## src/rtl/load_hazard_scoreboard.sv

```systemverilog
// Load-use hazard scoreboard for VLIW decode/issue: stalls bundles touching registers whose load data is not yet in the RF.
// Optional stall-cycle performance counter built only when HAZARD_PERF_EN is defined.
module load_hazard_scoreboard #(
  parameter int LOAD_LAT = 2,
  parameter int NUM_REGS = 32
) (
  input  logic                clk,
  input  logic                rst_n,
  input  logic                bundle_valid,
  input  logic [4:0]          ixu1_rs1,
  input  logic [4:0]          ixu1_rs2,
  input  logic [4:0]          ixu2_rs1,
  input  logic [4:0]          ixu2_rs2,
  input  logic [4:0]          lsu_rs1,
  input  logic [4:0]          lsu_rs2,
  input  logic [4:0]          branch_rs1,
  input  logic [4:0]          branch_rs2,
  input  logic [4:0]          ixu1_rd,
  input  logic [4:0]          ixu2_rd,
  input  logic [4:0]          lsu_rd,
  input  logic                lsu_is_load,
  input  logic                pipe_hold,
  input  logic                flush,
  output logic                issue_stall,
  output logic                bundle_issue,
  output logic [NUM_REGS-1:0] pending_mask,
  output logic                waw_err,
  output logic [31:0]         stall_cycles
);

  localparam int CW = (LOAD_LAT < 1) ? 1 : $clog2(LOAD_LAT + 1);
  // The issuing edge is itself the first advancing cycle, so the counter
  // starts one short: LOAD_LAT=2 gives exactly one bubble, LOAD_LAT=1 none.
  localparam logic [CW-1:0] LOAD_INIT = CW'(LOAD_LAT - 1);

  logic [CW-1:0] cnt_q [NUM_REGS];
  logic [CW-1:0] cnt_d [NUM_REGS];
  logic [31:0]   pend_ext;
  logic          load_set;
  logic          waw_hit;
  logic          waw_err_q;

  function automatic logic hit(input logic [31:0] pend, input logic [4:0] a);
    return (a != 5'd0) && pend[a];
  endfunction

  always_comb begin
    pending_mask = '0;
    for (int r = 0; r < NUM_REGS; r++) pending_mask[r] = (cnt_q[r] != '0);
  end

  assign pend_ext = 32'(pending_mask);

  // Reads see pre-bundle state, so a same-bundle load never stalls its own readers.
  assign issue_stall = bundle_valid & (
      hit(pend_ext, ixu1_rs1)   | hit(pend_ext, ixu1_rs2)   |
      hit(pend_ext, ixu2_rs1)   | hit(pend_ext, ixu2_rs2)   |
      hit(pend_ext, lsu_rs1)    | hit(pend_ext, lsu_rs2)    |
      hit(pend_ext, branch_rs1) | hit(pend_ext, branch_rs2) |
      hit(pend_ext, ixu1_rd)    | hit(pend_ext, ixu2_rd)    | hit(pend_ext, lsu_rd));

  assign bundle_issue = bundle_valid & ~issue_stall & ~pipe_hold & ~flush;
  assign load_set     = bundle_issue & lsu_is_load & (lsu_rd != 5'd0);

  assign waw_hit = ((ixu1_rd != 5'd0) && (ixu1_rd == ixu2_rd)) ||
                   ((ixu1_rd != 5'd0) && (ixu1_rd == lsu_rd))  ||
                   ((ixu2_rd != 5'd0) && (ixu2_rd == lsu_rd));

  always_comb begin
    for (int r = 0; r < NUM_REGS; r++) begin
      cnt_d[r] = cnt_q[r];
      if (!pipe_hold && cnt_q[r] != '0) cnt_d[r] = cnt_q[r] - 1'b1;
      if (load_set && lsu_rd == 5'(r)) cnt_d[r] = LOAD_INIT;
    end
    cnt_d[0] = '0;
  end

  always_ff @(posedge clk or negedge rst_n) begin
    if (!rst_n) begin
      for (int r = 0; r < NUM_REGS; r++) cnt_q[r] <= '0;
      waw_err_q <= 1'b0;
    end else begin
      for (int r = 0; r < NUM_REGS; r++) cnt_q[r] <= cnt_d[r];
      if (bundle_issue && waw_hit) waw_err_q <= 1'b1;
    end
  end

  assign waw_err = waw_err_q;

`ifdef HAZARD_PERF_EN
  logic [31:0] stall_cnt_q, stall_cnt_d;

  always_comb begin
    stall_cnt_d = stall_cnt_q;
    if (issue_stall && !pipe_hold && stall_cnt_q != 32'hFFFF_FFFF)
      stall_cnt_d = stall_cnt_q + 32'd1;
  end

  always_ff @(posedge clk or negedge rst_n) begin
    if (!rst_n) stall_cnt_q <= '0;
    else        stall_cnt_q <= stall_cnt_d;
  end

  assign stall_cycles = stall_cnt_q;
`else
  assign stall_cycles = '0;
`endif

endmodule
```

## config.mk

```make
export PLATFORM = asap7
export DESIGN_NAME = load_hazard_scoreboard
export DESIGN_NICKNAME = d
export VERILOG_FILES = /design/src/rtl/load_hazard_scoreboard.sv
export SDC_FILE = /design/constraint.sdc
export NUM_CORES = 1
export LEC_CHECK = 0
export BUFFER_PORTS_ARGS = -buffer_cell BUFx3_ASAP7_75t_R
export CAP_MARGIN = 20
export CELL_PAD_IN_SITES_DETAIL_PLACEMENT = 1
export CELL_PAD_IN_SITES_GLOBAL_PLACEMENT = 1
export CORE_MARGIN = 1.5
export CORE_UTILIZATION = 47
export CORNER = BC
export CTS_CLUSTER_DIAMETER = 50
export CTS_CLUSTER_SIZE = 10
export DETAILED_ROUTE_END_ITERATION = 12
export GPL_TIMING_DRIVEN = 0
export PLACE_DENSITY_LB_ADDON = 0.1
export SETUP_SLACK_MARGIN = 5.0
export SLEW_MARGIN = 10
export SYNTH_ARGS = -nofsm -noshare
export SYNTH_HDL_FRONTEND = slang
export SYNTH_SLANG_ARGS = --single-unit
```

## constraint.sdc

```tcl
# times in ps, capacitances in fF
create_clock -name clk -period 760 [get_ports clk]
set_clock_uncertainty 15 [all_clocks]
set_input_delay 114 -clock clk [delete_from_list [all_inputs] [get_ports clk]]
set_output_delay 114 -clock clk [all_outputs]
set_load 0.5 [all_outputs]
```

# Word level (Yosys, flattened, before mapping)
# Cells that the tools add are included.
dict set report totals {
  word_cells 364
  regBits 63
  input_bits 61
  output_inout_bits 67
}
dict set report classes {
  bitwise 19
  muxes 84
  reduce_logical 153
  magnitude_cmp 11
  addsub 31
  n_eq_ne 34
}
# op count
set op_table {}
lappend op_table {{two-way mux 2 bit} 62}
lappend op_table {{nonzero test 2 bit} 62}
lappend op_table {{equality test 5 bit (second input constant)} 16}
lappend op_table {{logical AND 1 bit} 77}
lappend op_table {{< comparator 5 x 6 -> 1 bit (second input constant)} 11}
lappend op_table {{subtractor 2 x 1 -> 2 bit (second input constant)} 31}
lappend op_table {{binary-select mux 1 bit (select 5 bit)} 11}
lappend op_table {{nonzero test 5 bit} 11}
lappend op_table {{equality test 5 x 4 -> 1 bit (second input constant)} 8}
lappend op_table {{equality test 5 x 3 -> 1 bit (second input constant)} 4}
lappend op_table {{equality test 5 bit} 3}
lappend op_table {{two-way mux 1 bit} 11}
lappend op_table {{equality test 5 x 2 -> 1 bit (second input constant)} 2}
lappend op_table {{bitwise OR 1 bit} 10}
lappend op_table {{bitwise AND 1 bit} 6}
lappend op_table {{equality test 5 x 1 -> 1 bit (second input constant)} 1}
lappend op_table {{inverter 1 bit} 3}
lappend op_table {{logical OR 1 bit} 2}
lappend op_table {{logical NOT 1 bit} 1}

# Depth between registers and ports, before layout
# Gate-level depths: netlist of the first run.
dict set report logic_depth {
  ltp_word 23
  depth_mapped 11
  ltp_nobuf 9
}

# Least setup slack after synthesis of the first run
# No wires, ideal clock.
dict set report synth_path {
  kind {input port to output port}
  start {input ixu1_rs1[0]}
  end {output bundle_issue}
  arrival_time_ps 314.0
  stages 10
  setup_slack_ps 317.0
  path_cell_list {BUFx3 > INVx3 > BUFx3 > AND2x2 > OA33x2 > AND4x2 > OA31x2 > AND5x1 > AND4x1 > AND2x2}
}
dict set report synth_between {
  elab_chain_cells 18
  elab_cells_between_ends 19
}
# element line_no
set synth_rtl {}
lappend synth_rtl {{from (decl)} 10} ;# input logic [4:0] ixu1_rs1,
lappend synth_rtl {{binary-select mux 1 bit (select 5 bit)} 44} ;# return (a != 5'd0) && pend[a];
lappend synth_rtl {{two-way mux 1 bit (not written as such)} 44}
lappend synth_rtl {{logical AND 1 bit (*)} 44}
lappend synth_rtl {{bitwise OR 1 bit (*) (2 in a row)} 56} ;# hit(pend_ext, ixu1_rs1) | hit(pend_ext, ixu1_rs2) |
lappend synth_rtl {{bitwise OR 1 bit (*) (2 in a row)} 57} ;# hit(pend_ext, ixu2_rs1) | hit(pend_ext, ixu2_rs2) |
lappend synth_rtl {{bitwise OR 1 bit (*) (2 in a row)} 58} ;# hit(pend_ext, lsu_rs1) | hit(pend_ext, lsu_rs2) |
lappend synth_rtl {{bitwise OR 1 bit (*) (2 in a row)} 59} ;# hit(pend_ext, branch_rs1) | hit(pend_ext, branch_rs2) |
lappend synth_rtl {{bitwise OR 1 bit (*) (2 in a row)} 60} ;# hit(pend_ext, ixu1_rd) | hit(pend_ext, ixu2_rd) | hit(pend_ext, lsu_rd));
lappend synth_rtl {{bitwise AND 1 bit (*)} 55} ;# assign issue_stall = bundle_valid & (
lappend synth_rtl {{inverter 1 bit (*)} 62} ;# assign bundle_issue = bundle_valid & ~issue_stall & ~pipe_hold & ~flush;
lappend synth_rtl {{bitwise AND 1 bit (*) (3 in a row)} 62}
lappend synth_rtl {{to (decl)} 25} ;# output logic bundle_issue,
# Mark *: on every way between the ends. The rest lies on a longest branch, timed or not. The select of a mux whose other input is x is not followed.

# Worst setup path after layout of the first run
dict set report layout_path {
  start {input lsu_rd[1]}
  end {output bundle_issue}
}
dict set report layout_between {
  elab_chain_cells 9
  elab_cells_between_ends 10
}
# element line_no
set layout_rtl {}
lappend layout_rtl {{from (decl)} 20} ;# input logic [4:0] lsu_rd,
lappend layout_rtl {{binary-select mux 1 bit (select 5 bit)} 44}
lappend layout_rtl {{two-way mux 1 bit (not written as such)} 44}
lappend layout_rtl {{logical AND 1 bit (*)} 44}
lappend layout_rtl {{bitwise OR 1 bit (*)} 60}
lappend layout_rtl {{bitwise AND 1 bit (*)} 55}
lappend layout_rtl {{inverter 1 bit (*)} 62}
lappend layout_rtl {{bitwise AND 1 bit (*) (3 in a row)} 62}
# Marks and branches as above.

==> results of run 1 <==
-- flip-flops by register name, summed over array words and instances, names as in the netlist --
register  count
waw_err       1
cnt_q        62
-- cell type report --
| type | instances | area (um2) |
|---|---|---|
| buffer | 141 | 12.58 |
| sequential | 63 | 23.88 |
| tie | 96 | 4.199 |
| timing repair buffer | 70 | 6.124 |
| multi-input combinational | 729 | 83.09 |
| clock buffer | 13 | 1.677 |
| inverter | 107 | 4.870 |
| tap | 118 | 3.441 |
| fill | 2005 | 118.9 |
| clock inverter | 2 | 0.1458 |
-- path summary, 6_finish.rpt --
kind,startpoint,cells past startpoint,end
min in group asynchronous,rst_n,1,cnt_q[47]
max in group asynchronous,rst_n,1,cnt_q[20]
worst min-delay path,cnt_q[55],1,cnt_q[55]
worst max register to register,cnt_q[26],9,cnt_q[50]
worst min register to register,cnt_q[55],1,cnt_q[55]
worst max-delay path,lsu_rd[1],11,bundle_issue
-- layout by cell type (no fill, tap or decap), types with 21 or more instances in the layout --
cell type	netlist	routed
INVx1	96	96
OR3x1	21	21
BUFx3	28	98
DFFASRHQNx1	63	63
OR4x1	21	21
AOI211x1	66	66
TIELOx1	1	33
AO221x2	29	29
BUFx2	83	83
AO21x1	63	63
OA211x2	31	31
TIEHIx1	1	63
AND3x1	196	196
AOI21x1	51	51
NAND2x1	42	42
AND2x2	45	45
-- worst reg2reg max path: stages, from the launching register on --
cell	delay, ps
DFFASRHQNx1	56
AND2x2	23
BUFx3	26
AOI211x1	21
OR4x1	27
OA211x2	30
AOI21x1	13
AND5x2	38
AND4x2	37
AO221x2	27
-- kinds of logic after synthesis --
logic type                Yosys count  synth area share [%]
DFF                                63                 19.18
AOI/OAI and AO/OA                 319                 34.99
buffers and inverters             248                 14.02
and+or+nand+nor                   400                 30.46
other                               2               0.07026
xor gates and xnor gates           10                 1.288
-- routing by layer --
layer | track usage, % | routed length (um)
M2 | 33.37 | 1647
M3 | 28.66 | 2141
M6 | 0 | 2
M7 | 0 | 0
M4 | 3.549 | 544
M5 | 2.720 | 128
-- metrics by stage --
step | hold slack, ps | area (um2) | setup WS, ps
6_report | 21.31 | 140.0 | 273.8
2_1_floorplan | 19.54 | 128.6 | 317.0
4_1_cts | 21.28 | 140.0 | 278.8
3_3_place_gp | 20.58 | 138.2 | 280.0
5_1_grt | 22.51 | 140.0 | 270.2
3_5_place_dp | 21.09 | 138.2 | 278.7
-- power by group --
group          internal [mW]  total, mW  switching [mW]
Sequential            0.0946      0.112          0.0176
Clock                 0.0559      0.105          0.0491
Combinational          0.174      0.374           0.200
Total                  0.325      0.591           0.266
==> flow_summary.ini, run 1 <==
[routing]
vias_per_cell = 8.641
routed_wl_um = 4464
first_pass_iters = 5
num_vias = 11570
postRouteAntennaNets = 0
drc_errors = 0
wire_per_inst_um = 3.334
drt_iter0_drc = 349

[worst_setup_path]
cp_cell_sequence = BUFx3 > BUFx3 > NOR2x1 > AO22x1 > AO221x1 > AOI221x1 > AO32x1 > AND4x1 > AND4x1 > AND2x2 > BUFx3
crit_arrival_ps = 357
endpoint_kind = primary output
startpoint_type = input pin
worstPathRequired_ps = 631
slowest_stage = AND4x1
cp_num_buf_inv = 3
critPathTopFamily = simple AND/OR/NAND/NOR gates
r2r_slack_ps = 431
critPathMaxFanout = 10
path_class = input pin to primary output
worst_path_largest_cell_delay_ps = 34
crit_top_cell = BUFx3

[grt]
grt_pass1_vias = 10190
overflow = 0
grt_pass1_wl_um = 6340
grt_max_degree = 64
grt_usage_pct = 14.08

[logic_synthesis]
ys_types = 48
yosysMostFrequentCell = AND3x1
seq_area_frac_synth_pct = 19.18
ys_ff_latch = 63
synth_area_leaders = DFFASRHQNx1 19%, AND3x1 14%, AOI211x1 9.3%
yosysTopAreaCellShare_pct = 19.18
ys_warn_count = 1
avgSynthCellArea_um2 = 0.1195
synth_common_cells = 196 x AND3x1, 96 x INVx1, 83 x BUFx2, 66 x AOI211x1
synth-async-reset-ratio_pct = 100.0
postSynthCellCount = 1042
synth_ff_type = DFFASRHQNx1
synth_top_area_cell = DFFASRHQNx1
synth.cell_area_um2 = 124.5

[finish]
fin_util_pct = 54.07
diodes = 0
fin_cells = 1339
areaGrowthSynthToFinish_pct = 12.45
nets = 1278
layout-drive-gt1-share_pct = 35.87

[outcome]
status = complete, no violations

[floorplanning]
die_w_um = 19.28
core-area_um2 = 258.9
rows = 59
die_area_um2 = 371.6
top_level_ports = 128
die_y_um = 19.28
start_util_pct = 48.09

[placement]
place_inst = 1324
gp_congestion = 0.6032
hpwl_um = 3376
port-buffer-count = 70

[clocking]
ctsRootBufferMaster = BUFx4
post_cts_resized = 0
cts-htree-levels = 3
clk_latency_ps = 49
cts_tree = built
clock_sinks = 63
clk_pin_slew_ps = 16
numCtsBuffers = 9
hold_buffers = 0
cts_setup_buffers = 0
cts.path.max_buffers = 2

[timing]
period_share_pct = 63.98
rsz0062_at_grt = no
fin_crit_ps = 486.2
clock.fmax_mhz = 2057
setup_tns_ps = 0
finalHoldViolations = 0
max_slew_margin_pct = 44.25
tightest_slew_ps = 178.4
drv_slew = 0
setup_violations = 0

[worst_hold_path]
min_path_type = flop to flop

[pwr]
power.density_mw_per_mm2 = 4223
vdd_ir_drop_max_mv = 1.843
power.leakage_nw = 81.53
power_uw = 591.3

[job]
drv_cap = 0
No activity file was read; power rests on OpenSTA's default activity.
==> run 2, diff against run 1 <==
Settings changed: CORE_UTILIZATION 47 to 42.
Clock period 760 ps to 400 ps, I/O delays scaled along.
==> run 2 against run 1 <==
Net effect:
- total power up 100%
- count of clock-buffer cells in the layout up 1
- sequential power up 79%
- sequential share of layout area down 0.80 points
- non-clock buffer count up 59
==> flow_summary.ini, run 2 (synthesis results as in run 1) <==
[outcome]
status = complete, no violations

[pwr]
power.switching_uw = 521.2
power.leakage_nw = 92.27
p_clk_share_pct = 17.8
power_frac_comb_pct = 65.6
netSwitchingFraction_pct = 43.32
seqPwrFrac_pct = 16.7
power.density_mw_per_mm2 = 8190
intPower_uw = 681.8
vdd_ir_drop_max_mv = 4.036

[floorplanning]
core-area_um2 = 292.1
die_w_um = 20.22
die_y_um = 20.22
top_level_ports = 128
rows = 63
start_util_pct = 42.63
die_area_um2 = 408.8

[timing]
fin_crit_ps = 388.1
drv_slew = 0
clock.fmax_mhz = 2576
worst_hold_slack_ps = 12.90
tightest_slew_ps = 196.0
setup_tns_ps = 0
period_share_pct = 97.04
max_slew_margin_pct = 38.75
setup_violations = 0
rsz0062_at_grt = no
finalHoldViolations = 0

[routing]
postRouteAntennaNets = 0
wl_m4_um = 549
num_vias = 11860
wl_m3_um = 2336
drc_errors = 0
wire_per_inst_um = 3.342
routed_wl_um = 4699
vias_per_cell = 8.432
drt_iter0_drc = 349
first_pass_iters = 6
wl_m2_um = 1725

[worst_setup_path]
path_class = flop to primary output
crit_arrival_ps = 313
startpoint = cnt_q[53]
endpoint_kind = primary output
cp_cell_sequence = AND2x4 > INVx2 > OA211x2 > OR4x1 > AOI22x1 > AND5x1 > AND4x2 > AND2x2 > BUFx3
slowest_stage = DFFASRHQNx1
timing.rr.start = cnt_q[9]
worst_path_largest_cell_delay_ps = 59
startpoint_type = flop
worstPathRequired_ps = 325
critPathMaxFanout = 7

[clocking]
clk_pin_slew_ps = 18
numCtsBuffers = 9
ctsRootBufferMaster = BUFx4
clk_latency_ps = 49
cts_tree = built
clock_sinks = 63
cts-htree-levels = 3
cts.path.max_buffers = 2

[grt]
grt_usage_pct = 13.43
grt_pass1_vias = 10320
overflow = 0
grt_pass1_wl_um = 6613
grt_max_degree = 64

[finish]
top_register = cnt_q
layout-drive-gt1-share_pct = 39.22
largest_reg_flops = 62
areaGrowthSynthToFinish_pct = 17.99
diodes = 0
final_cell_mix = 196 x AND3x1, 151 x BUFx3, 94 x INVx1
num-fill-cells = 2174
nets = 1337
final_common_cell = AND3x1

[job]
drv_cap = 0

[worst_hold_path]
min_path_type = input pin to asynchronous set/reset pin

[placement]
hpwl_um = 3486
port-buffer-count = 70
gp_congestion = 0.6000
## run 2: cell types whose count changed in the layout (fill, tap and decap cells not counted), moves of 4 or more
cell | previous run | this run
BUFx2 | 83 | 76
BUFx3 | 98 | 151
BUFx6f | 20 | 29
AND2x2 | 45 | 38
BUFx4f | 8 | 12
AND2x4 | 8 | 15
## run 2: routing by layer
metal	part of all wire (%)	track usage, %	up-vias
M6	0.11	0	0
M1	-	-	4158
M7	0	0	-
M2	37	31.13	6664
M3	50	28.24	935
M4	12	3.581	96
M5	1.7	1.788	2
## run 2: worst paths after layout
check,end,slack (ps),cells after the start
min reg2reg,cnt_q[47],22,1
max,bundle_issue,12,9
max in group asynchronous,cnt_q[17],301,1
min in group clk,cnt_q[47],22,1
max reg2reg,cnt_q[40],91,10
min,cnt_q[46],13,1
## run 2: power groups by stage
stage,registers (mW),logic (mW),clock network [mW]
4_1_cts,0.203,0.738,0.215
6_report,0.200,0.789,0.214
3_3_place_gp,0.217,0.700,0
5_1_grt,0.201,0.812,0.222
3_5_place_dp,0.218,0.703,0
2_1_floorplan,0.211,0.550,0
## run 2: per-stage QoR
step                      utilization, %  instance area (um2)  cells  power (mW)  setup slack, ps
after floorplan                        -                128.6   1136      0.7608            65.05
after global placement             47.39                138.4   1332      0.9170            22.26
after detailed placement           47.39                138.4   1332      0.9201            23.14
after CTS                          48.84                142.7   1368       1.155            5.144
after global routing               50.29                146.9   1406       1.235            3.863
final                              50.29                146.9   1406       1.203            11.86
## run 2: layout make-up
type	instances	area, um2	area share (%)
multi-input combinational	729	83.63	56.93
sequential	63	23.88	16.26
tap	126	3.674	2.501
timing repair buffer	129	11.33	7.711
clock buffer	14	1.910	1.300
buffer	141	13.28	9.041
clock inverter	1	0.08748	0.05955
tie	96	4.199	2.858
inverter	107	4.913	3.345
## run 2: timing repair
item,in CTS,in global routing
setup endpoints to repair,2,2
pin swaps,1,8
hold buffers,0,0
setup buffers,21,37
gates resized for setup,12,28
gates cloned,0,1
## run 2: critical path, delay by kind of cell, from the launching register on
family / cells / cell delay (ps)
simple gates: 5 / 141
flops: 1 / 59
compound gates: 2 / 37
buf+inv: 2 / 22
==> run 3, diff against run 2 <==
Settings changed: RECOVER_POWER set to 100.
==> run 3 against run 2 <==
Net effect:
- design area is 0.24% lower
- worst setup slack worse by 0.36 ps
- core utilization is 0.12 points lower
- sequential share of layout area hardly changed
- routed wire length is 0.11% higher
- count of clock-buffer cells in the layout stayed put
- first-iteration DRC count is 7.7% lower
- via count is 0.22% lower
- clock power hardly changed
- critical path type unchanged
- non-clock buffer count stayed put
- die area stayed put
==> flow_summary.ini, run 3 (synthesis results as in run 1) <==
[finish]
nets = 1337
areaGrowthSynthToFinish_pct = 17.70
diodes = 0
num-fill-cells = 2177
final_cell_mix = 196 x AND3x1, 141 x BUFx3, 94 x INVx1
top_register = cnt_q
largest_reg_flops = 62
fin_area_um2 = 146.6
fin_cells = 1406
fin_util_pct = 50.17
final_common_cell = AND3x1
layout-drive-gt1-share_pct = 38.67

[placement]
placed_cell_area_um2 = 138.4
place_inst = 1332
place_ws_ps = 23.14
hpwl_um = 3486
gp_congestion = 0.6000
port-buffer-count = 70

[floorplanning]
core-area_um2 = 292.1
die_w_um = 20.22
rows = 63
die_area_um2 = 408.8
top_level_ports = 128
die_y_um = 20.22
start_util_pct = 42.63

[timing]
max_slew_margin_pct = 21.23
worst_slack_ps = 11.50
setup_tns_ps = 0
rsz0062_at_grt = no
setup_violations = 0
clock.fmax_mhz = 2574
tightest_slew_ps = 252.1
fin_crit_ps = 388.5
finalHoldViolations = 0
drv_slew = 0
period_share_pct = 97.13

[clocking]
clk_latency_ps = 49
clock_sinks = 63
cts.path.max_buffers = 2
cts-htree-levels = 3
numCtsBuffers = 9
ctsRootBufferMaster = BUFx4
cts_tree = built
clk_pin_slew_ps = 16
hold_buffers = 0

[worst_setup_path]
critPathTopFamily = simple AND/OR/NAND/NOR gates
worst_path_largest_cell_delay_ps = 54
cp_num_buf_inv = 2
slowest_stage = DFFASRHQNx1
path_class = flop to primary output
critPathMaxFanout = 5
startpoint_type = flop
crit_arrival_ps = 314
endpoint_kind = primary output
cp_cell_sequence = BUFx6f > AND3x1 > AOI211x1 > OR4x1 > NAND3x1 > AO221x1 > AND4x1 > AND4x2 > AND2x2 > BUFx3
worstPathRequired_ps = 325

[routing]
wl_m4_um = 544
drc_errors = 0
wire_per_inst_um = 3.346
routed_wl_um = 4704
postRouteAntennaNets = 0
wl_m2_um = 1734
num_vias = 11830
first_pass_iters = 5
wl_m3_um = 2329
drt_iter0_drc = 322
vias_per_cell = 8.413

[grt]
grt_use_m2_pct = 31.13
overflow = 0
grt_util_m3_pct = 28.24
grt_pass1_vias = 10320
grt_max_degree = 64
use_m4_pct = 3.581
grt_pass1_wl_um = 6613
grt_usage_pct = 13.43
top_usage_layer = M2

[pwr]
netSwitchingFraction_pct = 43.41
intPower_uw = 679.4
vdd_ir_drop_max_mv = 4.007
power.leakage_nw = 91.61
power.density_mw_per_mm2 = 8194
p_clk_share_pct = 17.8
power.switching_uw = 521.3
seqPwrFrac_pct = 16.7
power_frac_comb_pct = 65.6

[worst_hold_path]
min_path_type = flop to flop

[job]
drv_cap = 0

[outcome]
status = complete, no violations
-- run 3: cell count changes in the layout (fill, tap and decap cells not counted) --
| cell | previous run | this run |
|---|---|---|
| AND4x1 | 7 | 14 |
| BUFx2 | 76 | 87 |
| BUFx3 | 151 | 141 |
| AND2x4 | 15 | 14 |
| BUFx4f | 12 | 11 |
| AND4x2 | 14 | 7 |
| AND2x2 | 38 | 39 |
-- run 3: power by group through the flow --
stage | sequential [mW] | combinational, mW | clock [mW]
floorplan | 0.211 | 0.550 | 0
global placement | 0.217 | 0.700 | 0
detailed placement | 0.218 | 0.703 | 0
CTS | 0.203 | 0.738 | 0.215
global route | 0.201 | 0.809 | 0.222
finish | 0.200 | 0.787 | 0.213
-- run 3: layout make-up --
cell class                      instances  area, um2  share of cell area, %
Multi-Input combinational cell        729      83.47                  56.95
Sequential cell                        63      23.88                  16.30
Timing Repair Buffer                  129      11.20                  7.640
Tie cell                               96      4.199                  2.865
Buffer                                141      13.22                  9.023
Clock buffer                           14      1.910                  1.303
Clock inverter                          1    0.08748                0.05969
Tap cell                              126      3.674                  2.507
Inverter                              107      4.913                  3.353
-- run 3: what timing repair did --
item                                    in CTS  in global routing
setup buffers                               21                 37
pin swaps                                    1                  8
endpoints found under the hold margin        0                  0
cloned                                       0                  1
resized for setup                           12                 28
endpoints found under the setup margin       2                  2
-- run 3: worst paths after layout --
check | startpoint | endpoint | slack, ps | cells after the start
max | cnt_q[9] | bundle_issue | 11 | 10
min | cnt_q[47] | cnt_q[47] | 22 | 1
max reg2reg | cnt_q[9] | cnt_q[32] | 85 | 10
min reg2reg | cnt_q[47] | cnt_q[47] | 22 | 1
max in group asynchronous | rst_n | cnt_q[21] | 273 | 1
min in group asynchronous | rst_n | cnt_q[46] | 34 | 1
-- run 3: through the flow --
step	power [mW]	hold slack [ps]
floorplan	0.7608	19.54
global placement	0.9170	20.41
detailed placement	0.9201	21.21
CTS	1.155	18.36
global route	1.232	21.93
finish	1.201	21.87
-- run 3: layer usage --
layer	vias to the layer above	share of wire, %
M1	4158	-
M2	6622	37
M3	946	50
M4	97	12
M5	6	1.9
M6	0	0.15
M7	-	0
